$ cat config.mk
export PLATFORM = asap7
export DESIGN_NAME = rs232_link_ctrl
export DESIGN_NICKNAME = d
export VERILOG_FILES = /design/src/rtl/rs232_pkg.sv /design/src/rtl/rs232_sync.sv /design/src/rtl/rs232_link_ctrl.sv
export SDC_FILE = /design/constraint.sdc
export NUM_CORES = 1
export LEC_CHECK = 0
export BUFFER_PORTS_ARGS = -buffer_cell BUFx2_ASAP7_75t_R
export CORE_ASPECT_RATIO = 2
export CORE_MARGIN = 1.5
export CORE_UTILIZATION = 35
export CORNER = TC
export CTS_CLUSTER_SIZE = 28
export DETAILED_ROUTE_END_ITERATION = 10
export PLACE_DENSITY = 0.64
export SKIP_CTS_REPAIR_TIMING = 1
export SKIP_LAST_GASP = 1
export SYNTH_ARGS = -nofsm -noshare
export SYNTH_HDL_FRONTEND = slang
export SYNTH_SLANG_ARGS = --single-unit
$ cat constraint.sdc
# times in ps, capacitances in fF
create_clock -name clk -period 490 [get_ports clk]
set_clock_uncertainty 15 [all_clocks]
set_input_delay 98 -clock clk [delete_from_list [all_inputs] [get_ports clk]]
set_output_delay 98 -clock clk [all_outputs]
set_load 1 [all_outputs]
$ cat src/rtl/rs232_pkg.sv
// +----------------------------------------------------------------------------+
// | rs232_pkg                                                                  |
// | Line-level constants and link FSM state encoding for rs232_link_ctrl.      |
// | Revision: 1.0                                                              |
// +----------------------------------------------------------------------------+
`default_nettype none

package rs232_pkg;

  // Modem-control lines are active-low on the wire.
  localparam logic MARK  = 1'b1;
  localparam logic SPACE = 1'b0;

  typedef enum logic [2:0] {
    OFF      = 3'd0,
    WAIT_DSR = 3'd1,
    WAIT_DCD = 3'd2,
    ONLINE   = 3'd3,
    HANGUP   = 3'd4,
    FAULT    = 3'd5
  } link_state_t;

endpackage

`default_nettype wire

$ cat src/rtl/rs232_sync.sv
// +----------------------------------------------------------------------------+
// | rs232_sync                                                                 |
// | Multi-flop synchronizer for one asynchronous line input, resets to MARK.   |
// | Revision: 1.0                                                              |
// +----------------------------------------------------------------------------+
`default_nettype none

module rs232_sync
  import rs232_pkg::*;
#(
  parameter int SYNC_STAGES = 2
) (
  input  logic clk,
  input  logic rst,
  input  logic d,
  output logic q
);

  logic [SYNC_STAGES-1:0] r_chain;

  always_ff @(posedge clk or posedge rst) begin
    if (rst) begin
      r_chain <= {SYNC_STAGES{MARK}};
    end else begin
      r_chain <= {r_chain[SYNC_STAGES-2:0], d};
    end
  end

  assign q = r_chain[SYNC_STAGES-1];

endmodule

`default_nettype wire

$ cat src/rtl/rs232_link_ctrl.sv
// +----------------------------------------------------------------------------+
// | rs232_link_ctrl                                                            |
// | DTE modem-control sequencer: DTR/DSR/DCD link-up, hangup, CTS TX gating,   |
// | RTS flow control. Optional DSR timeout: define RS232_LINK_CTRL_TIMEOUT_EN. |
// | Revision: 1.0                                                              |
// +----------------------------------------------------------------------------+
`default_nettype none

module rs232_link_ctrl
  import rs232_pkg::*;
#(
  parameter int SYNC_STAGES = 2,
  parameter int DSR_TIMEOUT = 1_000_000,
  parameter int HOLD_CYCLES = 1000,
  parameter int LEVEL_W     = 5,
  parameter int RTS_HIGH_WM = 12,
  parameter int RTS_LOW_WM  = 4
) (
  input  logic               clk,
  input  logic               rst,
  input  logic               enable,
  input  logic               hangup,
  input  logic               s_tx_valid,
  output logic               s_tx_ready,
  output logic               m_tx_valid,
  input  logic               m_tx_ready,
  input  logic [LEVEL_W-1:0] rx_level,
  output logic               rts,
  output logic               dtr,
  input  logic               cts,
  input  logic               dsr,
  input  logic               dcd,
  output logic [2:0]         state,
  output logic               link_up,
  output logic               fault
);

  localparam int                c_hold_w    = (HOLD_CYCLES > 1) ? $clog2(HOLD_CYCLES) : 1;
  localparam logic [c_hold_w-1:0] c_hold_last = c_hold_w'(HOLD_CYCLES - 1);
  localparam logic [LEVEL_W-1:0]  c_high_wm   = LEVEL_W'(RTS_HIGH_WM);
  localparam logic [LEVEL_W-1:0]  c_low_wm    = LEVEL_W'(RTS_LOW_WM);

  logic w_cts_s, w_dsr_s, w_dcd_s;

  rs232_sync #(.SYNC_STAGES(SYNC_STAGES)) u_sync_cts (.clk(clk), .rst(rst), .d(cts), .q(w_cts_s));
  rs232_sync #(.SYNC_STAGES(SYNC_STAGES)) u_sync_dsr (.clk(clk), .rst(rst), .d(dsr), .q(w_dsr_s));
  rs232_sync #(.SYNC_STAGES(SYNC_STAGES)) u_sync_dcd (.clk(clk), .rst(rst), .d(dcd), .q(w_dcd_s));

  link_state_t         r_state, w_next;
  logic [c_hold_w-1:0] r_hold_cnt;
  logic                r_dtr, r_rts, r_link_up, r_tx_allow;
  logic                w_abort, w_pending, w_dsr_expired;

  assign w_abort   = hangup | ~enable;
  assign w_pending = m_tx_valid & ~m_tx_ready;

`ifdef RS232_LINK_CTRL_TIMEOUT_EN
  localparam int                c_to_w    = (DSR_TIMEOUT > 1) ? $clog2(DSR_TIMEOUT) : 1;
  localparam logic [c_to_w-1:0] c_to_last = c_to_w'(DSR_TIMEOUT - 1);

  logic [c_to_w-1:0] r_dsr_cnt;
  logic              r_fault;

  always_ff @(posedge clk or posedge rst) begin
    if (rst) begin
      r_dsr_cnt <= '0;
      r_fault   <= 1'b0;
    end else begin
      r_dsr_cnt <= (r_state == WAIT_DSR) ? r_dsr_cnt + 1'b1 : '0;
      // Sticky until the next attempt to bring the link up.
      if (w_next == FAULT) begin
        r_fault <= 1'b1;
      end else if (w_next == WAIT_DSR && r_state != WAIT_DSR) begin
        r_fault <= 1'b0;
      end
    end
  end

  assign w_dsr_expired = (r_dsr_cnt == c_to_last);
  assign fault         = r_fault;
`else
  assign w_dsr_expired = 1'b0;
  assign fault         = 1'b0;
`endif

  always_ff @(posedge clk or posedge rst) begin
    if (rst) begin
      r_state <= OFF;
    end else begin
      r_state <= w_next;
    end
  end

  always_comb begin
    w_next = r_state;
    case (r_state)
      OFF: begin
        if (enable) w_next = WAIT_DSR;
      end
      WAIT_DSR: begin
        if (w_abort)                 w_next = HANGUP;
        else if (w_dsr_s == SPACE)   w_next = WAIT_DCD;
        else if (w_dsr_expired)      w_next = FAULT;
      end
      WAIT_DCD: begin
        if (w_abort || w_dsr_s == MARK) w_next = HANGUP;
        else if (w_dcd_s == SPACE)      w_next = ONLINE;
      end
      ONLINE: begin
        if (w_abort || w_dsr_s == MARK || w_dcd_s == MARK) w_next = HANGUP;
      end
      HANGUP: begin
        if (r_hold_cnt == c_hold_last) w_next = OFF;
      end
      FAULT: begin
        if (!enable) w_next = OFF;
      end
      default: w_next = OFF;
    endcase
  end

  always_ff @(posedge clk or posedge rst) begin
    if (rst) begin
      r_hold_cnt <= '0;
      r_dtr      <= MARK;
      r_rts      <= MARK;
      r_link_up  <= 1'b0;
      r_tx_allow <= 1'b0;
    end else begin
      r_hold_cnt <= (r_state == HANGUP) ? r_hold_cnt + 1'b1 : '0;
      r_dtr      <= (w_next == WAIT_DSR || w_next == WAIT_DCD || w_next == ONLINE) ? SPACE : MARK;
      r_link_up  <= (w_next == ONLINE);

      // Hysteresis between the watermarks; on entry only the high mark matters.
      if (w_next != ONLINE) begin
        r_rts <= MARK;
      end else if (r_state != ONLINE) begin
        r_rts <= (rx_level < c_high_wm) ? SPACE : MARK;
      end else if (rx_level >= c_high_wm) begin
        r_rts <= MARK;
      end else if (rx_level <= c_low_wm) begin
        r_rts <= SPACE;
      end

      // A pending offer keeps the gate open past a CTS drop, but not past leaving ONLINE.
      r_tx_allow <= (w_next == ONLINE) && ((w_cts_s == SPACE) || (r_tx_allow && w_pending));
    end
  end

  assign m_tx_valid = s_tx_valid & r_tx_allow;
  assign s_tx_ready = m_tx_ready & r_tx_allow;
  assign rts        = r_rts;
  assign dtr        = r_dtr;
  assign link_up    = r_link_up;
  assign state      = r_state;

endmodule

`default_nettype wire
### Yosys cells after proc, flatten, opt, wreduce, memory -nomap -nowiden

Cells that the tools add are included.

* eq/ne operators: 11
* bitwise gates (word level): 7
* $add $sub $neg: 1
* order comparisons: 3
* reductions and logical operators: 9
* muxes and demuxes: 16

Operator list (number)
* 2-to-1 mux 3 bit: 8
* case mux 3 bit (6 select lines): 1
* equality test 3 x 2 -> 1 bit (second input constant): 4
* adder 10 x 1 -> 10 bit (second input constant): 1
* equality test 10 bit (second input constant): 1
* 2-to-1 mux 10 bit: 1
* equality test 3 x 1 -> 1 bit (second input constant): 2
* equality test 3 bit (second input constant): 2
* 2-to-1 mux 1 bit: 6
* inequality test 3 x 2 -> 1 bit (second input constant): 2
* >= comparator 5 x 4 -> 1 bit (second input constant): 1
* less-or-equal comparator 5 x 3 -> 1 bit (second input constant): 1
* logical OR 1 bit: 5
* less-than comparator 5 x 4 -> 1 bit (second input constant): 1
* nonzero test 4 bit: 1
* bitwise AND 1 bit: 3
* zero test 3 bit: 1
* NOT 1 bit: 3
* logical AND 1 bit: 2
* OR 1 bit: 1

* word-level logic and storage cells: 56
* output and inout port bits: 9
* flip-flop bits (word level): 23

### Depth between registers and ports, before layout

Gate-level depths: netlist of the first run.

* depth in word-level cells: 10
* mapped depth: 5

### Modules after synthesis

From an unflattened synthesis of the first run, not the netlist that was laid out.

* cell total of the unflattened synthesis: 114
* area, all modules: 16.053 µm²

By module, submodules not included
* rs232_link_ctrl: times used 1, area an instance 12.991 µm², cells each 96
* rs232_sync: times used 3, area an instance 1.021 µm², cells each 6

### Worst setup path after synthesis of the first run

No wires, ideal clock.

* kind: reg-to-reg
* start point: register r_hold_cnt[0]
* end point: register r_hold_cnt[7]
* buffers on the path: 0
* arrival: 224.1 ps
* setup time: 18.5 ps
* stages on the path, launching flop included: 5
* data required time: 456.5 ps
* path slack: 232.4 ps
* cell sequence: DFFASRHQNx1 -> OR5x1 -> OR3x1 -> XOR2x2 -> AND2x4

* longest elaborated chain between the ends: 2

RTL lines
* start: declaration: line rs232_link_ctrl.sv:50 `logic [c_hold_w-1:0] r_hold_cnt;`
* start signal: assignment: line rs232_link_ctrl.sv:130 `r_hold_cnt <= (r_state == HANGUP) ? r_hold_cnt + 1'b1 : '0;`
* adder 10 x 1 -> 10 bit: line rs232_link_ctrl.sv:130
* 2-to-1 mux 10 bit: line rs232_link_ctrl.sv:130

Every way passes these cells.
A chain may end at the register's enable or synchronous reset.

### Final worst setup path of the first run

* start point: register r_state[0], in the netlist state[0]
* end point: output port state[0]

RTL lines
* start: declaration: line rs232_link_ctrl.sv:49 `link_state_t r_state, w_next;`
* start signal: assignment: line rs232_link_ctrl.sv:90 `r_state <= w_next;`
* end: declaration: line rs232_link_ctrl.sv:33 `output logic [2:0] state,`

No word-level cell between the ends.

==> results of run 1 <==
cells in the final DEF, fill, tap and decap left out:
cell / n
BUFx2: 24
AND2x4: 1
NAND3x1: 2
NAND2x1: 5
XOR2x2: 3
AND3x2: 1
AO32x1: 2
OR2x2: 2
OA21x2: 3
OR4x1: 2
BUFx10: 1
AOI21x1: 1
AO21x1: 2
DFFASRHQNx1: 23
AOI22x1: 1
AND3x1: 9
AND2x2: 9
NOR2x1: 2
OAI21x1: 2
OR5x1: 1
INVx1: 16
TIELOx1: 1
TIEHIx1: 23
OR3x1: 8
OA211x2: 2
state kept, by name, indices dropped and copies added, names as in the netlist:
| name | flops |
|---|---|
| u_sync_cts.r_chain | 2 |
| state | 3 |
| u_sync_dsr.r_chain | 2 |
| rts | 1 |
| r_tx_allow | 1 |
| u_sync_dcd.r_chain | 2 |
| r_hold_cnt | 10 |
| dtr | 1 |
| link_up | 1 |
stage by stage:
step           cells  hold WS, ps  cell area (um2)  util, %
6_report         214        27.04            20.28    47.03
5_1_grt          214        22.79            20.28    47.03
4_1_cts          214        26.07            20.28    47.03
3_5_place_dp     210        32.26            19.86    46.04
3_3_place_gp     210        31.81            19.86    46.04
2_1_floorplan    124        31.63            16.56        -
worst paths after layout:
check | startpoint | endpoint | depth (start not counted)
worst max-delay path | state[0] | state[0] | 2
worst min-delay path | dsr | u_sync_dsr.r_chain[0] | 1
worst max register to register | r_hold_cnt[0] | r_hold_cnt[7] | 4
worst min register to register | u_sync_dcd.r_chain[0] | u_sync_dcd.r_chain[1] | 1
max in group asynchronous | rst | dtr | 2
min in group asynchronous | rst | r_hold_cnt[8] | 2
power by group:
part / total, uW / switching, uW / internal, uW
Clock: 31.3 / 16.4 / 14.9
Combinational: 38.9 / 15.1 / 23.7
Sequential: 73.1 / 12.6 / 60.5
kinds of logic after synthesis:
kind of cell,after synthesis,share of synthesized area [%]
buffers and inverters,19,5.888
flip-flops,23,55.89
other,2,0.5607
AND/OR/NAND/NOR,42,25.33
XOR/XNOR,3,3.084
AO/OA/AOI/OAI,13,9.252
cell type report:
| class | instances | area [um2] |
|---|---|---|
| fillers | 242 | 22.85 |
| inverters | 16 | 0.6998 |
| well taps | 68 | 1.983 |
| repair buffers | 21 | 1.531 |
| multi-input cells | 58 | 5.876 |
| clock buffers | 4 | 0.4228 |
| tie cells | 24 | 1.050 |
| flip-flops and latches | 23 | 8.719 |
routing by layer:
| metal | share of wire [%] | track usage [%] | up-vias |
|---|---|---|---|
| M6 | 0 | 0 | 0 |
| M2 | 34 | 6.810 | 569 |
| M5 | 5.5 | 1.972 | 0 |
| M4 | 5.5 | 1.046 | 15 |
| M7 | 0 | 0 | - |
| M1 | - | - | 395 |
| M3 | 54 | 7.884 | 45 |
worst max-delay path: cells and delay by family, from the launching register on:
family	cells	cell delay, ps
buf+inv	2	62
flops	1	84
==> summary.txt, run 1 <==
Routing
  – Antenna viol nets, final: 0
  – DR iter-0 viols: 35
  – M2 wire length: 93 um
  – TritonRoute pass-1 iters: 2
  – Final WL: 271 um
  – DR vias: 1024
  – M4 wire length: 15 um
  – Routed len/inst: 1.266 um
  – Via/cell ratio: 4.785
  – Drt drc: 0
  – Routed wl M3: 146 um

Clocking
  – TritonCTS clock tree: built
  – Reg clk slew, reported paths: 38 ps
  – H-tree Lvls: 1
  – Maximum clock path buffer count: 2
  – Root Driver: BUFx2
  – Clock Sinks: 23
  – Num CTS Buffers: 3
  – Clk Latency, worst-skew pair: 49 ps

Placed design
  – GPL Wtd Cong: 0.4884
  – PortBufs: 21
  – Dpl ws: 221.6 ps
  – DP HPWL: 212.7 um

STA
  – Final setup TNS: 0 ps
  – Achievable frequency: 3248 MHz
  – Slew headroom: 32.03%
  – Least-Margin Pin Slew: 217.5 ps
  – Hold Violations, Final: 0
  – RSZ-0062 raised after global routing: false
  – Max-slew violations: 0
  – Post-layout min period: 307.8 ps
  – # setup viols final: 0
  – Post-route worst setup slack: 182.2 ps
  – Period utilization: 62.83%

Synth
  – Post-Syn Instances: 102
  – Top FF cell, synth: DFFASRHQNx1
  – Yosys reg bits: 23
  – Syn avg cell area: 0.1530 um2
  – Top-count cell post-synth: DFFASRHQNx1
  – Synth unique cells: 24
  – Yosys warning count: 1
  – Post-synth top area cell: DFFASRHQNx1
  – Asr flop ratio synth: 100.0%
  – Area contributors post-synth: DFFASRHQNx1 (56%), AND2x2 (5.0%), AND3x1 (5.0%)
  – Yosys top cell area share: 55.89%
  – Synthesized cell area: 15.60 um2
  – Sequential share of the synthesized area: 55.89%
  – Post-synth top cells: DFFASRHQNx1 (23), INVx1 (16), AND2x2 (9), AND3x1 (9), OR3x1 (8)

Worst setup path
  – Startpoint Class: flip-flop
  – CP arrival: 195 ps
  – CP endpoint kind: primary output
  – Critical Path, Cell by Cell: INVx1 > BUFx2
  – CP peak stage delay: 84 ps
  – Slack of the worst reg-to-reg path: 215 ps
  – Worst setup path class: reg2out
  – CP required: 377 ps
  – Worst Path Max Fanout: 6
  – Critical-path top delay cell: DFFASRHQNx1

Pwr
  – LEAKAGE: 0.01305 uW
  – Power Dens Cells: 7065 nW/um2
  – Total Power: 143.3 uW
  – VDD IR max: 0.001883 V

Run status
  – Outcome: completed

Flow run
  – Max_cap viols: 0

Global route
  – Vias in the first global route: 1017
  – GRT Total Usage: 3.652%
  – First-pass GRT wire length: 454 um
  – Grt total ovfl: 0
  – Largest net degree at the start of global routing: 24

Floorplan
  – Starting Density: 36.17%
  – Die area: 96.04 um2
  – Rows: 34
  – Core Area: 43.13 um2
  – Die width: 7.720 um
  – I/O pin total: 23
  – Chip height: 12.44 um

Layout
  – Fraction of layout cells with a size suffix above 1: 31.51%
  – Nets: 161
  – Syn-to-layout area delta: 30.00%
  – N_diodes: 0

Min path
  – HP Class: in2reg
Note: power is estimated with default switching activity, not from simulation.
==> run 2, diff against run 1 <==
Settings changed: ABC_AREA from default to 1, PLACE_DENSITY 0.64 to 0.65.
Clock period 490 ps to 260 ps, I/O delays scaled along.
==> run 2 against run 1 <==
  * Die area is 20% higher
  * Highest routed layer unchanged
  * Synthesized cell count is 35% higher
  * Critical endpoint is now state[1]
  * Via count is 17% higher
  * Power is 5.7% lower
  * Hold slack worse by 23 ps
  * Design area is 27% higher
  * Wire length is 18% higher
  * Largest cell class is now multi-input gates
==> summary.txt, run 2 <==
Run status
  – Outcome: completed (unchanged)

Synth
  – Area contributors post-synth: DFFASRHQNx1 (43%), NOR2x1 (7.8%), NAND2x1 (6.9%) (was DFFASRHQNx1 (56%), AND2x2 (5.0%), AND3x1 (5.0%))
  – Post-Syn Instances: 138 (was 102)
  – Sequential share of the synthesized area: 42.99% (was 55.89%)
  – Yosys reg bits: 23 (unchanged)
  – Top FF cell, synth: DFFASRHQNx1 (unchanged)
  – Yosys top cell area share: 42.99% (was 55.89%)
  – Yosys warning count: 1 (unchanged)
  – Top-count cell post-synth: DFFASRHQNx1 (unchanged)
  – Synthesized cell area: 20.28 um2 (was 15.60 um2)
  – Syn avg cell area: 0.1470 um2 (was 0.1530 um2)
  – Post-synth top cells: DFFASRHQNx1 (23), INVx1 (19), NOR2x1 (18), NAND2x1 (16), AND3x1 (7) (was DFFASRHQNx1 (23), INVx1 (16), AND2x2 (9), AND3x1 (9), OR3x1 (8))
  – Synth unique cells: 26 (was 24)
  – Post-synth top area cell: DFFASRHQNx1 (unchanged)
  – Asr flop ratio synth: 100.0% (unchanged)

Worst setup path
  – Startpoint Class: flip-flop (unchanged)
  – CP arrival: 180 ps (was 195 ps)
  – CP endpoint kind: primary output (unchanged)
  – Critical-path top delay cell: DFFASRHQNx1 (unchanged)
  – Slack of the worst reg-to-reg path: 20 ps (was 215 ps)
  – Worst Path Max Fanout: 7 (was 6)
  – Worst setup path class: reg2out (unchanged)
  – Cells on worst reg2reg path: 8 (was 4)
  – Crit Reg-Reg Startpoint: state[0] (was r_hold_cnt[0])
  – Reg-to-reg endpoint: dtr (was r_hold_cnt[7])
  – CP peak stage delay: 62 ps (was 84 ps)
  – CP required: 193 ps (was 377 ps)
  – Critical Path, Cell by Cell: BUFx3 > INVx4 > BUFx2 (was INVx1 > BUFx2)

Layout
  – Cell Count, Final, Fillers Out: 273 (was 214)
  – Max reg flops: 10 (unchanged)
  – N_diodes: 0 (unchanged)
  – Syn-to-layout area delta: 27.46% (was 30.00%)
  – Fraction of layout cells with a size suffix above 1: 32.82% (was 31.51%)
  – Fin area: 25.85 um2 (was 20.28 um2)
  – Nets: 210 (was 161)
  – Commonest non-fill, non-tap cell in the layout: BUFx2 (unchanged)
  – Biggest register: r_hold_cnt (unchanged)
  – Highest-count cells in the layout ignoring fill and taps: BUFx2 (31), DFFASRHQNx1 (23), TIEHIx1 (23), INVx1 (19), NOR2x1 (18) (was BUFx2 (24), DFFASRHQNx1 (23), TIEHIx1 (23), INVx1 (16))

Routing
  – Routed len/inst: 1.172 um (was 1.266 um)
  – TritonRoute pass-1 iters: 2 (unchanged)
  – Drt drc: 0 (unchanged)
  – Final WL: 320 um (was 271 um)
  – Antenna viol nets, final: 0 (unchanged)
  – Via/cell ratio: 4.374 (was 4.785)
  – DR vias: 1194 (was 1024)
  – DR iter-0 viols: 39 (was 35)

Min path
  – Worst Hold Depth: 3 (was 1)
  – Worst hold path startpoint: rx_level[4] (was dsr)
  – HP Class: in2reg (unchanged)
  – Worst Hold End: rts (was u_sync_dsr.r_chain[0])

STA
  – Hold_ws: 4.485 ps (was 27.04 ps)
  – Slew headroom: 55.70% (was 32.03%)
  – # setup viols final: 0 (unchanged)
  – Hold Violations, Final: 0 (unchanged)
  – Period utilization: 94.98%
  – Max-slew violations: 0 (unchanged)
  – Post-layout min period: 247.0 ps
  – RSZ-0062 raised after global routing: false (unchanged)
  – Least-Margin Pin Slew: 141.8 ps (was 217.5 ps)
  – Achievable frequency: 4049 MHz
  – Final setup TNS: 0 ps (unchanged)

Placed design
  – Placed cell count: 263 (was 210)
  – PortBufs: 21 (unchanged)
  – Post-DP Area: 25.12 um2 (was 19.86 um2)
  – DP HPWL: 274 um (was 212.7 um)
  – GPL Wtd Cong: 0.4765 (was 0.4884)

Flow run
  – Max_cap viols: 0 (unchanged)

Floorplan
  – I/O pin total: 23 (unchanged)
  – Die width: 8.382 um (was 7.720 um)
  – Core Area: 56.29 um2 (was 43.13 um2)
  – Rows: 39 (was 34)
  – Starting Density: 36.03% (was 36.17%)
  – Chip height: 13.76 um (was 12.44 um)
  – Die area: 115.4 um2 (was 96.04 um2)

Pwr
  – Power Dens Cells: 5228 nW/um2 (was 7065 nW/um2)
  – LEAKAGE: 0.01988 uW (was 0.01305 uW)
  – VDD IR max: 0.002558 V (was 0.001883 V)
  – Total Power: 135.1 uW (was 143.3 uW)

Clocking
  – Clock Sinks: 23 (unchanged)
  – Clk Latency, worst-skew pair: 48 ps (was 49 ps)
  – Reg clk slew, reported paths: 37 ps (was 38 ps)
  – Root Driver: BUFx2 (unchanged)
  – Num CTS Buffers: 3 (unchanged)
  – H-tree Lvls: 1 (unchanged)
  – Maximum clock path buffer count: 2 (unchanged)
  – TritonCTS clock tree: built (unchanged)

Global route
  – Vias in the first global route: 1287 (was 1017)
  – First-pass GRT wire length: 549 um (was 454 um)
  – GRT Total Usage: 3.742% (was 3.652%)
  – Largest net degree at the start of global routing: 14 (was 24)
  – Grt total ovfl: 0 (unchanged)
## run 2: changes by cell type after synthesis, moves of 3 or more
cell | before | now
OR3x1 | 8 | 1
NAND3x1 | 2 | 6
INVx2 | 0 | 3
NOR2x2 | 0 | 6
AND2x2 | 9 | 3
OAI21x1 | 2 | 6
NOR2x1 | 2 | 18
NAND2x1 | 5 | 16
INVx1 | 16 | 19
XOR2x2 | 3 | 0
NAND2x2 | 0 | 4
AOI21x1 | 1 | 6
## run 2: worst max-delay path, delay by kind of cell (launching register included)
| family | cells | cell delay, ps |
|---|---|---|
| buf+inv | 3 | 67 |
| flops | 1 | 62 |
## run 2: per-stage QoR
| stage | utilization, % | worst slack (ps) |
|---|---|---|
| 2_1_floorplan | - | 28.34 |
| 3_3_place_gp | 44.63 | 17.15 |
| 3_5_place_dp | 44.63 | 18.01 |
| 4_1_cts | 45.14 | 10.81 |
| 5_1_grt | 45.92 | 4.664 |
| 6_report | 45.92 | 13.04 |
## run 2: power breakdown
group          internal, uW  leakage [uW]  switching (uW)
sequential             72.8       0.00389           0.976
clock                  15.7      0.000273            30.3
combinational          5.85        0.0157            9.47
## run 2: cells by family (layout without fill, tap and decap cells)
logic type / Yosys count / after routing / synth area share, %
AO/OA/AOI/OAI: 17 / 17 / 9.202
other: 2 / 24 / 0.4313
flip-flops: 23 / 23 / 42.99
buffers and inverters: 30 / 65 / 11.14
AND/OR/NAND/NOR: 66 / 66 / 36.23
## run 2: routing by layer
layer | GRT usage (%) | wire length (um) | vias up
M3 | 8.869 | 190 | 34
M4 | 1.051 | 17 | 18
M6 | 0 | 0 | 0
M1 | - | - | 505
M5 | 2.249 | 19 | 0
M2 | 5.708 | 92 | 637
M7 | 0 | 0 | -
## run 2: area by class of cell
| type | count | area (um2) |
|---|---|---|
| clock buffer | 4 | 0.2916 |
| tap | 78 | 2.274 |
| fill | 312 | 30.44 |
| inverter | 26 | 1.516 |
| tie | 24 | 1.050 |
| sequential | 23 | 8.719 |
| timing repair buffer | 35 | 2.785 |
| multi-input combinational | 83 | 9.215 |
## run 2: how the worst max path moves through the flow
stage / startpoint / endpoint / cells past startpoint
global route: state[1] / state[1] / 3
detailed placement: enable / dtr / 8
CTS: state[1] / state[1] / 3
finish: state[1] / state[1] / 3
global placement: enable / dtr / 8
floorplan: r_hold_cnt[0] / r_hold_cnt[7] / 5
==> run 3, diff against run 2 <==
Settings changed: REMOVE_ABC_BUFFERS from default to 1, SLEW_MARGIN from default to 20.
==> run 3 against run 2 <==
  * Register-to-register slack worse by 3 ps
  * Clock power up 28%
  * Final cell count up 0.73%
  * First-iteration DRC count down 59%
  * Wire length up 4.1%
  * Largest cell class unchanged
  * Utilization up 0.41 points
  * Critical endpoint is now state[0]
==> summary.txt, run 3 (synthesis gave the netlist of run 2 again) <==
Pwr
  – VDD IR max: 0.004714 V (was 0.002558 V)
  – Total Power: 147.8 uW (was 135.1 uW)
  – Power Dens Cells: 5667 nW/um2 (was 5228 nW/um2)
  – LEAKAGE: 0.02029 uW (was 0.01988 uW)

Floorplan
  – Die area: 115.4 um2 (unchanged)
  – Rows: 39 (unchanged)
  – Chip height: 13.76 um (unchanged)
  – I/O pin total: 23 (unchanged)
  – Core Area: 56.29 um2 (unchanged)
  – Die width: 8.382 um (unchanged)
  – Starting Density: 36.03% (unchanged)

Worst setup path
  – Startpoint Class: flip-flop (unchanged)
  – Reg-to-reg endpoint: r_hold_cnt[7] (was dtr)
  – Worst Path Max Fanout: 6 (was 7)
  – CP endpoint kind: primary output (unchanged)
  – CP delay by family, top: flip-flops (was buffers and inverters)
  – Buffers plus inverters on the worst setup path: 3 (unchanged)
  – CP peak stage delay: 73 ps (was 62 ps)
  – Critical path depth in cells: 3 (unchanged)
  – Crit path from: state[0] (was state[1])
  – CP arrival: 184 ps (was 180 ps)
  – Worst setup path class: reg2out (unchanged)
  – Slack of the worst reg-to-reg path: 17 ps (was 20 ps)
  – CP required: 193 ps (about the same)
  – Critical-path top delay cell: DFFASRHQNx1 (unchanged)
  – Cells on worst reg2reg path: 5 (was 8)
  – Crit Reg-Reg Startpoint: r_hold_cnt[2] (was state[0])
  – Critical Path, Cell by Cell: BUFx6f > INVx8 > BUFx2 (was BUFx3 > INVx4 > BUFx2)

Layout
  – Filler cells: 333 (was 312)
  – Max reg flops: 10 (unchanged)
  – Commonest non-fill, non-tap cell in the layout: BUFx2 (unchanged)
  – Fraction of layout cells with a size suffix above 1: 33.50% (was 32.82%)
  – Nets: 212 (was 210)
  – Highest-count cells in the layout ignoring fill and taps: BUFx2 (31), DFFASRHQNx1 (23), TIEHIx1 (23), INVx1 (19), NOR2x1 (18) (unchanged)
  – N_diodes: 0 (unchanged)
  – Syn-to-layout area delta: 28.61% (was 27.46%)
  – Biggest register: r_hold_cnt (unchanged)

Routing
  – Final WL: 333 um (was 320 um)
  – Via/cell ratio: 4.469 (was 4.374)
  – DR iter-0 viols: 16 (was 39)
  – Antenna viol nets, final: 0 (unchanged)
  – Drt drc: 0 (unchanged)
  – DR vias: 1229 (was 1194)
  – TritonRoute pass-1 iters: 2 (unchanged)
  – Routed len/inst: 1.211 um (was 1.172 um)

STA
  – Final setup TNS: 0 ps (unchanged)
  – Least-Margin Pin Slew: 131.2 ps (was 141.8 ps)
  – RSZ-0062 raised after global routing: false (unchanged)
  – Hold_ws: 6.778 ps (was 4.485 ps)
  – Hold Violations, Final: 0 (unchanged)
  – Max-slew violations: 0 (unchanged)
  – Post-layout min period: 251.0 ps (was 247.0 ps)
  – Achievable frequency: 3984 MHz (was 4049 MHz)
  – Slew headroom: 59.01% (was 55.70%)
  – Period utilization: 96.54% (was 94.98%)
  – # setup viols final: 0 (unchanged)

Run status
  – Outcome: completed (unchanged)

Min path
  – HP Class: in2reg (unchanged)
  – Worst Hold Depth: 3 (unchanged)
  – Worst hold path startpoint: rx_level[2] (was rx_level[4])
  – Worst Hold End: rts (unchanged)

Clocking
  – Num CTS Buffers: 3 (unchanged)
  – Root Driver: BUFx2 (unchanged)
  – Clk Latency, worst-skew pair: 49 ps (was 48 ps)
  – Reg clk slew, reported paths: 38 ps (was 37 ps)
  – H-tree Lvls: 1 (unchanged)
  – TritonCTS clock tree: built (unchanged)
  – Maximum clock path buffer count: 2 (unchanged)
  – Clock Sinks: 23 (unchanged)

Global route
  – Largest net degree at the start of global routing: 14 (unchanged)
  – M4 usage: 0.9790% (was 1.051%)
  – Grt M3 use: 9.378% (was 8.869%)
  – Busiest grt layer: M3 (unchanged)
  – Grt total ovfl: 0 (unchanged)
  – Vias in the first global route: 1297 (was 1287)
  – First-pass GRT wire length: 569 um (was 549 um)
  – GR Util M2: 5.931% (was 5.708%)
  – GRT Total Usage: 3.924% (was 3.742%)

Flow run
  – Max_cap viols: 0 (unchanged)

Placed design
  – GPL Wtd Cong: 0.4866 (was 0.4765)
  – DP HPWL: 290.7 um (was 274 um)
  – PortBufs: 21 (unchanged)
-- run 3: changes by cell type in the layout (fill, tap and decap cells not counted) --
cell	change
BUFx3	+2
BUFx10	+1
BUFx6f	-1
-- run 3: worst register-to-register path, stage delays in order, from the launching register on --
cell and delay [ps]:
DFFASRHQNx1 83, NOR2x1 29, NAND2x2 25, NOR3x1 31, AO21x1 37, NOR2x2 12
-- run 3: per-layer routing --
| layer | wire length, um | up-vias | share of wire, % |
|---|---|---|---|
| M7 | 0 | - | 0 |
| M6 | 0 | 0 | 0 |
| M5 | 21 | 0 | 6.3 |
| M4 | 17 | 19 | 5.1 |
| M3 | 205 | 39 | 62 |
| M2 | 89 | 663 | 27 |
| M1 | - | 508 | - |
-- run 3: final cells by class --
class                      instances  area (um2)  area share [%]
tap                               78       2.274           8.720
multi-input combinational         83       9.215           35.33
sequential                        23       8.719           33.43
tie                               24       1.050           4.025
clock buffer                       4      0.4228           1.621
timing repair buffer              37       2.887           11.07
inverter                          26       1.516           5.813
-- run 3: power breakdown --
part	internal, uW	switching, uW
clock	28.0	30.8
combinational	5.79	9.42
sequential	72.8	0.953
total	107	41.2
-- run 3: worst max path at each step --
stage,slack (ps),end
2_1_floorplan,8,dtr
3_3_place_gp,20,r_hold_cnt[7]
3_5_place_dp,18,r_hold_cnt[7]
4_1_cts,7,state[0]
5_1_grt,0.2,state[0]
6_report,9,state[0]
-- run 3: stage by stage --
step	cell area, um2	setup slack (ps)	utilization, %	cells
after detailed placement	25.15	18.33	44.68	264
after global placement	25.15	19.59	44.68	264
after floorplan	20.50	8.020	-	156
after global routing	26.08	0.2328	46.34	275
after CTS	25.57	7.173	45.43	268
final	26.08	8.995	46.34	275
